`src/rtl/stage_bias_ctrl_pkg.sv`:
```
// Shared types and sizing for the stage bias sequencer: bias word layout and FSM states.
package stage_bias_ctrl_pkg;

  localparam int unsigned BIAS_WIDTH = 32;
  localparam int unsigned BIAS_AW    = 3;
  localparam int unsigned BIAS_DEPTH = 2 ** BIAS_AW;

  typedef struct packed {
    logic [BIAS_WIDTH-1:0] data;
    logic [BIAS_AW-1:0]    idx;
    logic                  last;
  } bias_word_t;

  typedef enum logic [1:0] {
    ST_IDLE  = 2'd0,
    ST_RUN   = 2'd1,
    ST_DRAIN = 2'd2,
    ST_DONE  = 2'd3
  } state_t;

endpackage

```
`src/rtl/stage_bias_skid.sv`:
```
// 2-entry valid/ready FIFO; when empty the incoming word flows straight to the head.
module stage_bias_skid #(
  parameter int unsigned PW = 8
) (
  input  logic          clk,
  input  logic          reset,
  input  logic          i_valid,
  input  logic [PW-1:0] i_data,
  output logic          o_valid,
  input  logic          i_ready,
  output logic [PW-1:0] o_data,
  output logic [1:0]    o_count
);

  logic [PW-1:0] r_mem [2];
  logic          r_rd;
  logic          r_wr;
  logic [1:0]    r_cnt;

  logic w_empty;
  logic w_pop;
  logic w_push;
  logic w_pop_mem;

  assign w_empty   = (r_cnt == 2'd0);
  assign o_valid   = !w_empty || i_valid;
  assign o_data    = !w_empty ? r_mem[r_rd] : (i_valid ? i_data : '0);
  assign o_count   = r_cnt;
  assign w_pop     = o_valid && i_ready;
  // A word consumed on the bypass path never enters storage.
  assign w_push    = i_valid && !(w_empty && i_ready);
  assign w_pop_mem = w_pop && !w_empty;

  always_ff @(posedge clk) begin
    if (reset) begin
      r_mem[0] <= '0;
      r_mem[1] <= '0;
      r_rd     <= 1'b0;
      r_wr     <= 1'b0;
      r_cnt    <= 2'd0;
    end else begin
      if (w_push) begin
        r_mem[r_wr] <= i_data;
        r_wr        <= ~r_wr;
      end
      if (w_pop_mem) begin
        r_rd <= ~r_rd;
      end
      r_cnt <= r_cnt + 2'(w_push) - 2'(w_pop_mem);
    end
  end

endmodule

```
`src/rtl/stage_bias_ctrl.sv`:
```
// Bias memory sequencer: loader writes while idle, then streams biases 0..len-1 on start.
// Optional stall counter output enabled by STAGE_BIAS_CTRL_STALL_CNT_EN.
module stage_bias_ctrl
  import stage_bias_ctrl_pkg::*;
#(
  parameter int unsigned WIDTH = BIAS_WIDTH,
  parameter int unsigned AW    = BIAS_AW
) (
  input  logic             clk,
  input  logic             reset,
  input  logic [AW:0]      cfg_len,
  input  logic             start,
  output logic             busy,
  output logic             done,
  input  logic             ld_valid,
  output logic             ld_ready,
  input  logic [AW-1:0]    ld_addr,
  input  logic [WIDTH-1:0] ld_data,
  output logic             mem_wr_en,
  output logic [AW-1:0]    mem_wr_addr,
  output logic [WIDTH-1:0] mem_wr_data,
  output logic             mem_rd_en,
  output logic [AW-1:0]    mem_rd_addr,
  input  logic [WIDTH-1:0] mem_rd_data,
  output logic             bias_valid,
  input  logic             bias_ready,
  output logic [WIDTH-1:0] bias_data,
  output logic [AW-1:0]    bias_idx,
  output logic             bias_last
`ifdef STAGE_BIAS_CTRL_STALL_CNT_EN
  ,
  output logic [15:0]      stall_cnt
`endif
);

  localparam int unsigned PW      = WIDTH + AW + 1;
  localparam logic [AW:0] DEPTH_L = (AW+1)'(2 ** AW);

  state_t        r_state;
  state_t        w_state_nxt;
  logic [AW:0]   r_len;
  logic [AW:0]   r_rd_ptr;
  logic          r_pend;
  logic [AW-1:0] r_pend_idx;
  logic          r_pend_last;

  logic [AW:0]   w_len_clamp;
  logic          w_start_acc;
  logic          w_credit_ok;
  logic          w_issue;
  logic          w_issue_last;
  logic          w_last_acc;
  logic          w_wr;
  logic [1:0]    w_skid_cnt;
  logic          w_skid_valid;
  logic [PW-1:0] w_skid_in;
  logic [PW-1:0] w_skid_out;

  assign w_len_clamp  = (cfg_len > DEPTH_L) ? DEPTH_L : cfg_len;
  assign w_start_acc  = (r_state == ST_IDLE) && start;
  // Reads in flight plus buffered words never exceed the two skid slots.
  assign w_credit_ok  = (2'(r_pend) + w_skid_cnt) < 2'd2;
  assign w_issue_last = (r_rd_ptr == (r_len - (AW+1)'(1)));
  assign w_last_acc   = w_skid_valid && bias_ready && bias_last;

  always_comb begin
    w_state_nxt = r_state;
    w_issue     = 1'b0;
    busy        = 1'b0;
    done        = 1'b0;
    case (r_state)
      ST_IDLE: begin
        if (start) begin
          w_state_nxt = (w_len_clamp == '0) ? ST_DONE : ST_RUN;
        end
      end
      ST_RUN: begin
        busy = 1'b1;
        if (w_credit_ok) begin
          w_issue = 1'b1;
          if (w_issue_last) begin
            w_state_nxt = ST_DRAIN;
          end
        end
      end
      ST_DRAIN: begin
        busy = 1'b1;
        if (w_last_acc) begin
          w_state_nxt = ST_DONE;
        end
      end
      ST_DONE: begin
        done        = 1'b1;
        w_state_nxt = ST_IDLE;
      end
      default: w_state_nxt = ST_IDLE;
    endcase
  end

  always_ff @(posedge clk) begin
    if (reset) begin
      r_state     <= ST_IDLE;
      r_len       <= '0;
      r_rd_ptr    <= '0;
      r_pend      <= 1'b0;
      r_pend_idx  <= '0;
      r_pend_last <= 1'b0;
    end else begin
      r_state <= w_state_nxt;
      if (w_start_acc) begin
        r_len    <= w_len_clamp;
        r_rd_ptr <= '0;
      end else if (w_issue) begin
        r_rd_ptr <= r_rd_ptr + (AW+1)'(1);
      end
      r_pend      <= w_issue;
      r_pend_idx  <= r_rd_ptr[AW-1:0];
      r_pend_last <= w_issue_last;
    end
  end

  // Loader writes pass straight through; a simultaneous start takes priority.
  assign ld_ready    = (r_state == ST_IDLE) && !start;
  assign w_wr        = ld_valid && ld_ready;
  assign mem_wr_en   = w_wr;
  assign mem_wr_addr = w_wr ? ld_addr : '0;
  assign mem_wr_data = w_wr ? ld_data : '0;

  assign mem_rd_en   = w_issue;
  assign mem_rd_addr = w_issue ? r_rd_ptr[AW-1:0] : '0;

  assign w_skid_in = {mem_rd_data, r_pend_idx, r_pend_last};

  stage_bias_skid #(
    .PW (PW)
  ) u_skid (
    .clk     (clk),
    .reset   (reset),
    .i_valid (r_pend),
    .i_data  (w_skid_in),
    .o_valid (w_skid_valid),
    .i_ready (bias_ready),
    .o_data  (w_skid_out),
    .o_count (w_skid_cnt)
  );

  assign bias_valid = w_skid_valid;
  assign {bias_data, bias_idx, bias_last} = w_skid_out;

`ifdef STAGE_BIAS_CTRL_STALL_CNT_EN
  logic [15:0] r_stall_cnt;

  always_ff @(posedge clk) begin
    if (reset) begin
      r_stall_cnt <= 16'd0;
    end else if (w_start_acc) begin
      r_stall_cnt <= 16'd0;
    end else if (w_skid_valid && !bias_ready && (r_stall_cnt != 16'hFFFF)) begin
      r_stall_cnt <= r_stall_cnt + 16'd1;
    end
  end

  assign stall_cnt = r_stall_cnt;
`endif

endmodule

```
`config.mk`:
```
export PLATFORM = asap7
export DESIGN_NAME = stage_bias_ctrl
export DESIGN_NICKNAME = d
export VERILOG_FILES = /design/src/rtl/stage_bias_ctrl_pkg.sv /design/src/rtl/stage_bias_skid.sv /design/src/rtl/stage_bias_ctrl.sv
export SDC_FILE = /design/constraint.sdc
export NUM_CORES = 1
export LEC_CHECK = 0
export BUFFER_PORTS_ARGS = -buffer_cell BUFx2_ASAP7_75t_R
export CORE_ASPECT_RATIO = 1.75
export CORE_MARGIN = 1
export CORE_UTILIZATION = 50
export CORNER = TC
export DETAILED_ROUTE_END_ITERATION = 16
export PLACE_DENSITY_LB_ADDON = 0.05
export SYNTH_ARGS = -nofsm -noshare
export SYNTH_HDL_FRONTEND = slang
export SYNTH_SLANG_ARGS = --single-unit
```
`constraint.sdc`:
```
# times in ps, capacitances in fF
create_clock -name clk -period 325 [get_ports clk]
set_clock_uncertainty 10 [all_clocks]
set_input_delay 81.25 -clock clk [delete_from_list [all_inputs] [get_ports clk]]
set_output_delay 81.25 -clock clk [all_outputs]
set_load 2 [all_outputs]
```
==> results of run 1 <==
## layer usage
layer,vias up,track usage,wire (µm)
M1,2296,-,-
M2,3081,0.196,570
M3,371,0.245,936
M4,94,0.0359,162
M5,0,0.0377,80
M6,0,0,0
M7,-,0,0
## final cells by class
class,instances,area [µm²],area share
timing repair buffer,205,18.9,0.206
sequential,92,26.9,0.293
multi-input combinational,374,37.9,0.414
inverter,44,1.94,0.0212
tap,116,3.38,0.0369
clock buffer,13,2.03,0.0221
clock inverter,3,0.569,0.00621
## final timing paths
path,endpoint,cells past startpoint
hold / removal,u_skid.r_mem[1][22],2
setup / recovery,bias_last,6
hold reg to reg,u_skid.r_mem[0][2],1
setup reg to reg,r_rd_ptr[3],7
## per-stage QoR
step,utilization,instances,TNS (ps)
5_1_grt,0.652,847,-2062
4_1_cts,0.648,844,-1375
3_5_place_dp,0.592,803,0
6_report,0.652,847,-1366
3_3_place_gp,0.592,803,0
2_1_floorplan,-,569,0
## where the power goes
part	total [mW]	switching, mW	internal, mW	leakage, nW
Clock	0.252	0.123	0.129	3.24
Sequential	0.357	0.00749	0.349	20.4
Combinational	0.203	0.0981	0.105	75.6
Total	0.812	0.229	0.583	99.2
## synth_stat cells
master | count | area, µm²
XNOR2x2 | 5 | 0.802
BUFx2 | 48 | 3.50
AO211x2 | 1 | 0.233
NOR3x1 | 2 | 0.321
OAI21x1 | 44 | 5.13
BUFx6f | 4 | 0.583
AND2x4 | 1 | 0.146
AO21x1 | 71 | 6.21
OAI22x1 | 4 | 0.583
NAND2x1 | 7 | 0.612
AND3x1 | 78 | 6.82
OR3x1 | 11 | 0.962
INVx1 | 44 | 1.92
BUFx3 | 4 | 0.350
BUFx4f | 3 | 0.350
OA21x2 | 37 | 3.78
NOR2x1 | 46 | 4.02
OR4x1 | 4 | 0.408
XOR2x2 | 6 | 0.962
OR5x1 | 1 | 0.117
DFFHQNx1 | 92 | 26.8
AND4x1 | 1 | 0.102
NAND2x2 | 2 | 0.292
AO32x1 | 32 | 3.73
OA211x2 | 6 | 0.700
AND2x2 | 14 | 1.22
AOI21x1 | 1 | 0.117
## registers in the layout, summed over array words and instances (netlist names), named ones only
register and count:
u_skid.r_wr 1, r_state 2, r_pend 1, r_pend_idx 3, u_skid.r_rd 1, r_rd_ptr 4
r_pend_last 1, u_skid.r_mem 72, u_skid.o_count 2, r_len 4
## logic make-up (layout without fill, tap and decap cells)
family / after synthesis / count (layout) / synth area share
xor+xnor: 11 / 11 / 0.0249
simple gates: 167 / 167 / 0.212
compound gates: 196 / 196 / 0.289
buf+inv: 103 / 265 / 0.0947
flops: 92 / 92 / 0.379
## worst reg2reg max path: cells and delay by family (launching register included)
family	cells	stage delay (ps)
xor+xnor	1	37
flops	1	68
simple gates	3	95
compound gates	1	36
buf+inv	2	54
## repair_timing
| action | 4_1_cts | 5_1_grt |
|---|---|---|
| gates cloned | 10 | 2 |
| hold buffers | 0 | 0 |
| setup buffers | 15 | 4 |
| resized for setup | 98 | 20 |
| pin swaps | 25 | 21 |
| setup endpoints to repair | 78 | 79 |
==> metrics.txt, run 1 <==
outcome=finished, violations left; failing checks=setup timing; routed wire length=around 1.7 mm; Pleak=99.2 nW; hold slack final=25.7 ps; Worst Setup Start Kind=register; vias in the first global route=5786; dpl cell area=83.1 µm²; Total GRT Usage=0.107; Worst Path Max Fanout=7; CP Class=register to primary output; delay-heaviest family, CP=buffers and inverters; Yosys reg bits=92; Power Density=between 8000 and 9000 nW/µm²; register area share after synthesis=0.379; critical path endpoint category=primary output; Worst slew margin=0.588; FP Rows=58; Root Driver=BUFx4; Worst path max stage delay=66 ps; Chip Height=17.7 µm; critical path data required time=about 230 ps; worst r2r src=u_skid.o_count[1]; Synth Warn #=1; ant diodes=0; core region area=140 µm²; worst hold path type=input port to register; slowest CP cell=DFFHQNx2; RSZ-0062 raised after global routing=yes; worst vdd ir=3500 µV; Routed WL per cell=2.06 µm; worst path cell trace=BUFx3 > BUFx6f > AND2x2 > AO21x1 > OAI21x1 > BUFx3; fin. max-slew vios=0; Fmax=~2.8 GHz; syn avg cell area=0.124 µm²; commonest non-fill, non-tap cell in the layout=BUFx2; DRT Pass-1 Iters=4; Final HPWL DP=~1.1 mm; global-route wire length before repair=2.73 mm; H-tree depth=3; Starting Density=0.504; maxcap violations=0; Final setup viols=66; Final WS setup=-29.2 ps; total power draw=approximately 0.81 mW; CTS clk-pin slew, worst paths=30 ps; mapped cell area=70.8 µm²; Die Wd=11.0 µm; Initial DRC Count=150; Fin. Hold Viols=0; Crit path arrival time=about 260 ps; commonest non-fill, non-tap cells in the layout=BUFx2, DFFHQNx1, AND3x1; PortBufs=155; die area=approximately 200 µm²; TritonCTS clock tree=built; R2R Setup Slk=approximately 16 ps; via count=5842; Skew-Pair Late Insertion Delay=66 ps; Final ANT Viol Nets=0; Finished Cell Area=between 90 and 100 µm²; Clock Path Buffers=2; most used cell, CP=BUFx3; final critical-path required period=~350 ps; final worst-path cycle share=1.09; Via density=6.90; DR DRC count=0; # IOs=156; Final Wtd Congestion=0.553; Syn Inst Count=569; clk sinks=92; syn nets=645; worst slew pin tran=132 ps; Worst Path Buf+Inv=3; Fillers=819; Synth-to-Final Area Change=29.3%; dpl ws=1.45 ps; hold path startpoint=mem_rd_data[18]; final net count=802; distinct cell type count of the synthesized netlist=27; largest net degree at the start of global routing=45; GRT overflow=0; share of layout cells above drive strength 1=0.417; CTS buffer count=9
No activity file was read; power rests on OpenSTA's default activity.
==> run 2: changes to the inputs <==
--- a/config.mk
+++ b/config.mk
@@ -8,7 +8,7 @@
 export BUFFER_PORTS_ARGS = -buffer_cell BUFx2_ASAP7_75t_R
 export CORE_ASPECT_RATIO = 1.75
 export CORE_MARGIN = 1
-export CORE_UTILIZATION = 50
+export CORE_UTILIZATION = 45
 export CORNER = TC
 export DETAILED_ROUTE_END_ITERATION = 16
 export PLACE_DENSITY_LB_ADDON = 0.05
==> constraint.sdc (replaced) <==
# times in ps, capacitances in fF
create_clock -name clk -period 340 [get_ports clk]
set_clock_uncertainty 10 [all_clocks]
set_input_delay 85 -clock clk [delete_from_list [all_inputs] [get_ports clk]]
set_output_delay 85 -clock clk [all_outputs]
set_load 2 [all_outputs]
==> run 2 against run 1 <==
The run still ends with setup timing unresolved. Sequential power is 4% lower. Critical path depth is the same. Hold slack better by 3.9 ps. Global-route usage fell by 1.1 points. Worst setup slack better by 8.5 ps. Power down 4.1%. Die area is 9.4% higher. Sequential cell count stayed put. Non-clock buffer count shrank 13. Register-to-register slack improved by 8 ps. Design area fell by 1.3%.
==> metrics.txt, run 2 (synthesis gave the netlist of run 1 again) <==
RSZ-0062 raised after global routing=yes; Fillers=878 (+7.2%); Final ANT Viol Nets=0 (unchanged); Root Driver=BUFx4; post-placement cell count=809 (+0.75%); Worst Setup Start Kind=register; reg2reg path depth=8 (+1); worst vdd ir=3890 µV (+11%); Power Density=8610 nW/µm² (-2.9%); Finished Cell Area=90.4 µm² (-1.3%); max reg flops=72 (unchanged); FP Rows=61 (+5.2%); R2R Setup Slk=24 ps (+8 ps); Clock Path Buffers=2 (unchanged); critical path data required time=245 ps (+11 ps); critical path endpoint category=primary output; PortBufs=155 (unchanged); final worst-path cycle share=1.06; largest net degree at the start of global routing=45 (unchanged); Die Wd=11.5 µm (+4.4%); via count=5747 (-1.6%); vias in the first global route=5537 (-4.3%); largest registers=u_skid.r_mem (72), r_len (4), r_rd_ptr (4); Reg with most FFs=u_skid.r_mem; Synth-to-Final Area Change=27.7%; CTS clk-pin slew, worst paths=31 ps (about the same); TritonCTS clock tree=built; maxcap violations=0 (unchanged); delay-heaviest family, CP=buffers and inverters; M2 WL=575 µm (+0.88%); worst hold stages=2 (unchanged); commonest non-fill, non-tap cells in the layout=BUFx2, DFFHQNx1, AND3x1; CTS buffer count=9 (unchanged); Final HPWL DP=1.16 mm (+2.6%); Fin. Hold Viols=0 (unchanged); core region area=156 µm² (+11%); GRT overflow=0 (unchanged); DR DRC count=0 (unchanged); Crit path arrival time=266 ps (+3 ps); outcome=finished, violations left; Chip Height=18.6 µm (+4.8%); failing checks=setup timing; Initial DRC Count=101 (-33%); Final Wtd Congestion=0.567 (+2.5%); Worst Path Max Fanout=6 (-1); Via density=6.85 (-0.69%); worst hold path type=input port to register; slowest CP cell=DFFHQNx2; Worst slew margin=0.622 (+0.0345); Finished Layout Cells=839 (-0.94%); DRT Pass-1 Iters=4 (unchanged); CP Class=register to primary output; routed wire length=1.73 mm (-1.4%); Worst Path Buf+Inv=3 (unchanged); dpl cell area=83.4 µm² (+0.35%); worst r2r dst=u_skid.r_mem[1][33]; WL M4=159 µm (-1.9%); Total GRT Usage=0.0962 (-0.0105); worst slew pin tran=121 ps (-11.0 ps); Worst path max stage delay=67 ps (about the same); Starting Density=0.455 (-0.0495); worst path cell trace=BUFx6f > BUFx16f > NOR2x2 > AO21x1 > AO21x1 > BUFx3; die area=213 µm² (+9.4%); # IOs=156 (unchanged); Hold EP=u_skid.r_mem[0][18]; Routed WL per cell=2.06 µm (-0.43%); final net count=789 (-1.6%); Final WS setup=-20.7 ps (+8.48 ps); share of layout cells above drive strength 1=0.409 (-0.00859); Fmax=2.77 GHz; final critical-path required period=361 ps; commonest non-fill, non-tap cell in the layout=BUFx2; WL M3=921 µm (-1.6%); most used cell, CP=AO21x1; clk sinks=92 (unchanged); hold path startpoint=mem_rd_data[14]; global-route wire length before repair=2.66 mm (-2.5%); Pleak=98.0 nW (-1.2%); Skew-Pair Late Insertion Delay=66 ps (about the same); ant diodes=0 (unchanged); fin. max-slew vios=0 (unchanged); Final setup viols=75 (+14%); worst r2r src=u_skid.o_count[0]; H-tree depth=3 (unchanged)
## run 2: changes by cell type in the layout (fill, tap and decap cells not counted), moves of 2 or more
cell	delta
NOR2x1	-2
BUFx12f	+5
NOR2x2	+2
BUFx6f	-11
BUFx2	+18
BUFx3	-24
## run 2: per-layer routing
| layer | part of all wire | global-route usage | vias up |
|---|---|---|---|
| M1 | - | - | 2269 |
| M2 | 0.33 | 0.179 | 3082 |
| M3 | 0.53 | 0.214 | 316 |
| M4 | 0.092 | 0.0424 | 80 |
| M5 | 0.040 | 0.0310 | 0 |
| M6 | 0 | 0 | 0 |
| M7 | 0 | 0 | - |
## run 2: repair_timing
| item | CTS | global route |
|---|---|---|
| resized for setup | 69 | 18 |
| pin swaps | 4 | 5 |
| cloned | 6 | 1 |
| hold buffers | 0 | 0 |
| setup buffers | 7 | 1 |
| endpoints found under the setup margin | 77 | 76 |
| hold endpoints to repair | 0 | 0 |
## run 2: power by group
part	total, mW	switching (mW)	leakage (nW)	internal (mW)
registers	0.341	0.00686	20.4	0.334
clock network	0.258	0.114	3.59	0.144
logic	0.180	0.0904	74.0	0.0896
total	0.779	0.212	98.0	0.567
## run 2: final cells by class
cell class | instances | area (µm²) | area share
Multi-Input combinational cell | 374 | 37.9 | 0.419
Sequential cell | 92 | 26.9 | 0.297
Timing Repair Buffer | 192 | 17.6 | 0.195
Tap cell | 122 | 3.56 | 0.0393
Clock buffer | 13 | 2.35 | 0.0260
Inverter | 44 | 2.00 | 0.0221
Clock inverter | 2 | 0.190 | 0.00210
## run 2: worst max path at each step
stage,cells past startpoint,from,to
after detailed placement,6,start,mem_wr_data[17]
after floorplan,5,start,mem_wr_data[13]
final,6,register,bias_data[2]
after global routing,6,register,bias_data[2]
after global placement,6,start,mem_wr_data[16]
after CTS,5,u_skid.o_count[0],mem_rd_addr[1]
## run 2: through the flow
stage / hold WS (ps) / setup slack (ps) / power [mW] / setup TNS, ps / util
2_1_floorplan: 40.5 / 25.4 / 0.467 / 0 / -
3_3_place_gp: 41.7 / 9.73 / 0.512 / 0 / 0.536
3_5_place_dp: 42.6 / 6.30 / 0.513 / 0 / 0.536
4_1_cts: 29.5 / -20.8 / 0.778 / -728 / 0.576
5_1_grt: 27.0 / -27.8 / 0.798 / -1380 / 0.581
6_report: 29.6 / -20.7 / 0.779 / -763 / 0.581
## run 2: worst reg2reg max path, delay by kind of cell (launching register included)
family	cells	stage delay, ps
buffers and inverters	3	87
DFF	1	68
and+or+nand+nor	2	50
AOI/OAI and AO/OA	3	91
==> run 3: changes to the inputs <==
--- a/config.mk
+++ b/config.mk
@@ -5,12 +5,12 @@
 export SDC_FILE = /design/constraint.sdc
 export NUM_CORES = 1
 export LEC_CHECK = 0
-export BUFFER_PORTS_ARGS = -buffer_cell BUFx2_ASAP7_75t_R
 export CORE_ASPECT_RATIO = 1.75
-export CORE_MARGIN = 1
+export CORE_MARGIN = 2.5
 export CORE_UTILIZATION = 45
 export CORNER = TC
 export DETAILED_ROUTE_END_ITERATION = 16
+export DONT_BUFFER_PORTS = 1
 export PLACE_DENSITY_LB_ADDON = 0.05
 export SYNTH_ARGS = -nofsm -noshare
 export SYNTH_HDL_FRONTEND = slang
==> run 3 against run 2 <==
The run still ends with setup timing unresolved. Critical path type unchanged. Critical path depth down 2. Design area decreased by 11%. First-iteration DRC count is 8.9% higher. Non-clock buffer count fell by 149.
==> metrics.txt, run 3 (synthesis gave the netlist of run 1 again) <==
PortBufs=0 (-100%); final setup TNS=-271 ps (+492 ps); GRT overflow=0 (unchanged); Routed WL per cell=2.91 µm (+41%); Sw Ratio=0.262 (-0.00949); commonest non-fill, non-tap cell in the layout=DFFHQNx1; CTS buffer count=9 (unchanged); via count=5231 (-9.0%); Final Wtd Congestion=0.575 (+1.4%); RSZ-0062 raised after global routing=yes; largest net degree at the start of global routing=46 (+2.2%); Via density=7.59 (+11%); die area=313 µm² (+46%); share of layout cells above drive strength 1=0.288 (-0.120); Total GRT Usage=0.0728 (-0.0234); Final setup viols=36 (-52%); routed wire length=2.00 mm (+16%); H-tree depth=3 (unchanged); CTS clk-pin slew, worst paths=28 ps (-2 ps); failing checks=setup timing; Reg with most FFs=u_skid.r_mem; vias in the first global route=4829 (-13%); combinational share of power=0.190 (-0.041); worst vdd ir=3210 µV (-18%); Pleak=86.5 nW (-12%); TritonCTS clock tree=built; DR DRC count=0 (unchanged); Power Density=9420 nW/µm² (+9.3%); Reg power frac=0.450 (+0.013); Crit path arrival time=263 ps (-3 ps); dpl ws=39.6 ps (+33.3 ps); clock share of power=0.360 (+0.028); Worst Path Max Fanout=5 (-1); worst hold path type=input port to register; final critical-path required period=358 ps (-2.74 ps); core region area=152 µm² (-2.2%); final net count=640 (-19%); outcome=finished, violations left; largest registers=u_skid.r_mem (72), r_len (4), r_rd_ptr (4); max reg flops=72 (unchanged); area of the multi-input gates=38.5 µm² (+1.5%); commonest non-fill, non-tap cells in the layout=DFFHQNx1, AND3x1, AO21x1; fin. max-slew vios=0 (unchanged); clk sinks=92 (unchanged); Fillers=839 (-4.4%); Initial DRC Count=110 (+8.9%); Synth-to-Final Area Change=13.5%; worst slew pin tran=89.8 ps (-31.1 ps); critical path endpoint category=primary output; Starting Density=0.465 (+0.0102); Fmax=2.79 GHz (+0.77%); Worst slew margin=0.719 (+0.0970); maxcap violations=0 (unchanged); Worst Setup Start Kind=register; Chip Height=21.6 µm (+16%); final worst-path cycle share=1.05 (-0.00806); Root Driver=BUFx4; CP Class=register to primary output; Final ANT Viol Nets=0 (unchanged); Sequential Area=26.9 µm² (about the same); Fin. Hold Viols=0 (unchanged); ant diodes=0 (unchanged); DRT Pass-1 Iters=4 (unchanged); Die Wd=14.5 µm (+26%); critical path data required time=245 ps (about the same); FP Rows=60 (-1.6%); Skew-Pair Late Insertion Delay=65 ps (about the same); Int Pwr=0.559 mW (-1.6%); global-route wire length before repair=2.84 mm (+6.7%); Final WS setup=-18.0 ps (+2.74 ps); Psw=0.198 mW (-6.2%); final core utilization=0.528 (-0.0529); Final HPWL DP=1.39 mm (+20%); Clock Path Buffers=2 (unchanged); # IOs=156 (unchanged)
[run 3: changes by cell type in the layout (fill, tap and decap cells not counted), moves of 3 or more]
| cell | delta |
|---|---|
| AND2x4 | +3 |
| AO21x1 | -18 |
| BUFx12f | +3 |
| BUFx3 | -34 |
| AND2x2 | -4 |
| AO21x2 | +18 |
| BUFx2 | -117 |
[run 3: per-layer routing]
metal / GRT usage / wire length (µm) / vias up
M1: - / - / 1972
M2: 0.124 / 594 / 2782
M3: 0.148 / 970 / 352
M4: 0.0472 / 267 / 123
M5: 0.0380 / 168 / 2
M6: 0.000193 / 0 / 0
M7: 0 / 0 / -
[run 3: timing repair]
item,4_1_cts,5_1_grt
pin swaps,34,6
gates resized for setup,50,37
setup endpoints to repair,77,72
setup buffers,10,2
hold buffers,0,0
cloned,6,7
[run 3: metrics by stage]
step	std cells	total power, mW	hold slack [ps]	instance area (µm²)
after floorplan	569	0.467	40.5	70.8
after global placement	648	0.471	42.5	71.6
after detailed placement	648	0.472	43.7	71.6
after CTS	680	0.753	6.21	78.0
after global routing	689	0.776	4.85	80.4
final	689	0.757	9.59	80.4
[run 3: final timing paths]
| path | endpoint | slack [ps] | from | depth (start not counted) |
|---|---|---|---|---|
| max reg2reg | r_rd_ptr[3] | 10 | u_skid.o_count[1] | 7 |
| min reg2reg | u_skid.r_mem[0][0] | 46 | u_skid.r_mem[0][0] | 1 |
| min | r_pend_idx[2] | 10 | reset | 1 |
| max | mem_rd_addr[0] | -18 | u_skid.o_count[1] | 4 |
[run 3: power by group through the flow]
stage / registers, mW / logic, mW / clock network (mW)
2_1_floorplan: 0.352 / 0.114 / 0
3_3_place_gp: 0.355 / 0.117 / 0
3_5_place_dp: 0.355 / 0.117 / 0
4_1_cts: 0.341 / 0.137 / 0.275
5_1_grt: 0.341 / 0.150 / 0.284
6_report: 0.341 / 0.144 / 0.273
[run 3: layout make-up]
class | count | area share
Multi-Input combinational cell | 374 | 0.478
Sequential cell | 92 | 0.334
Timing Repair Buffer | 43 | 0.0851
Tap cell | 120 | 0.0435
Clock buffer | 15 | 0.0326
Inverter | 44 | 0.0248
Clock inverter | 1 | 0.00145
[run 3: critical path, stage by stage, from the launching register on]
cell and delay (ps):
DFFHQNx1 71, BUFx3 31, OR3x1 32, AO211x2 41, NOR2x2 19
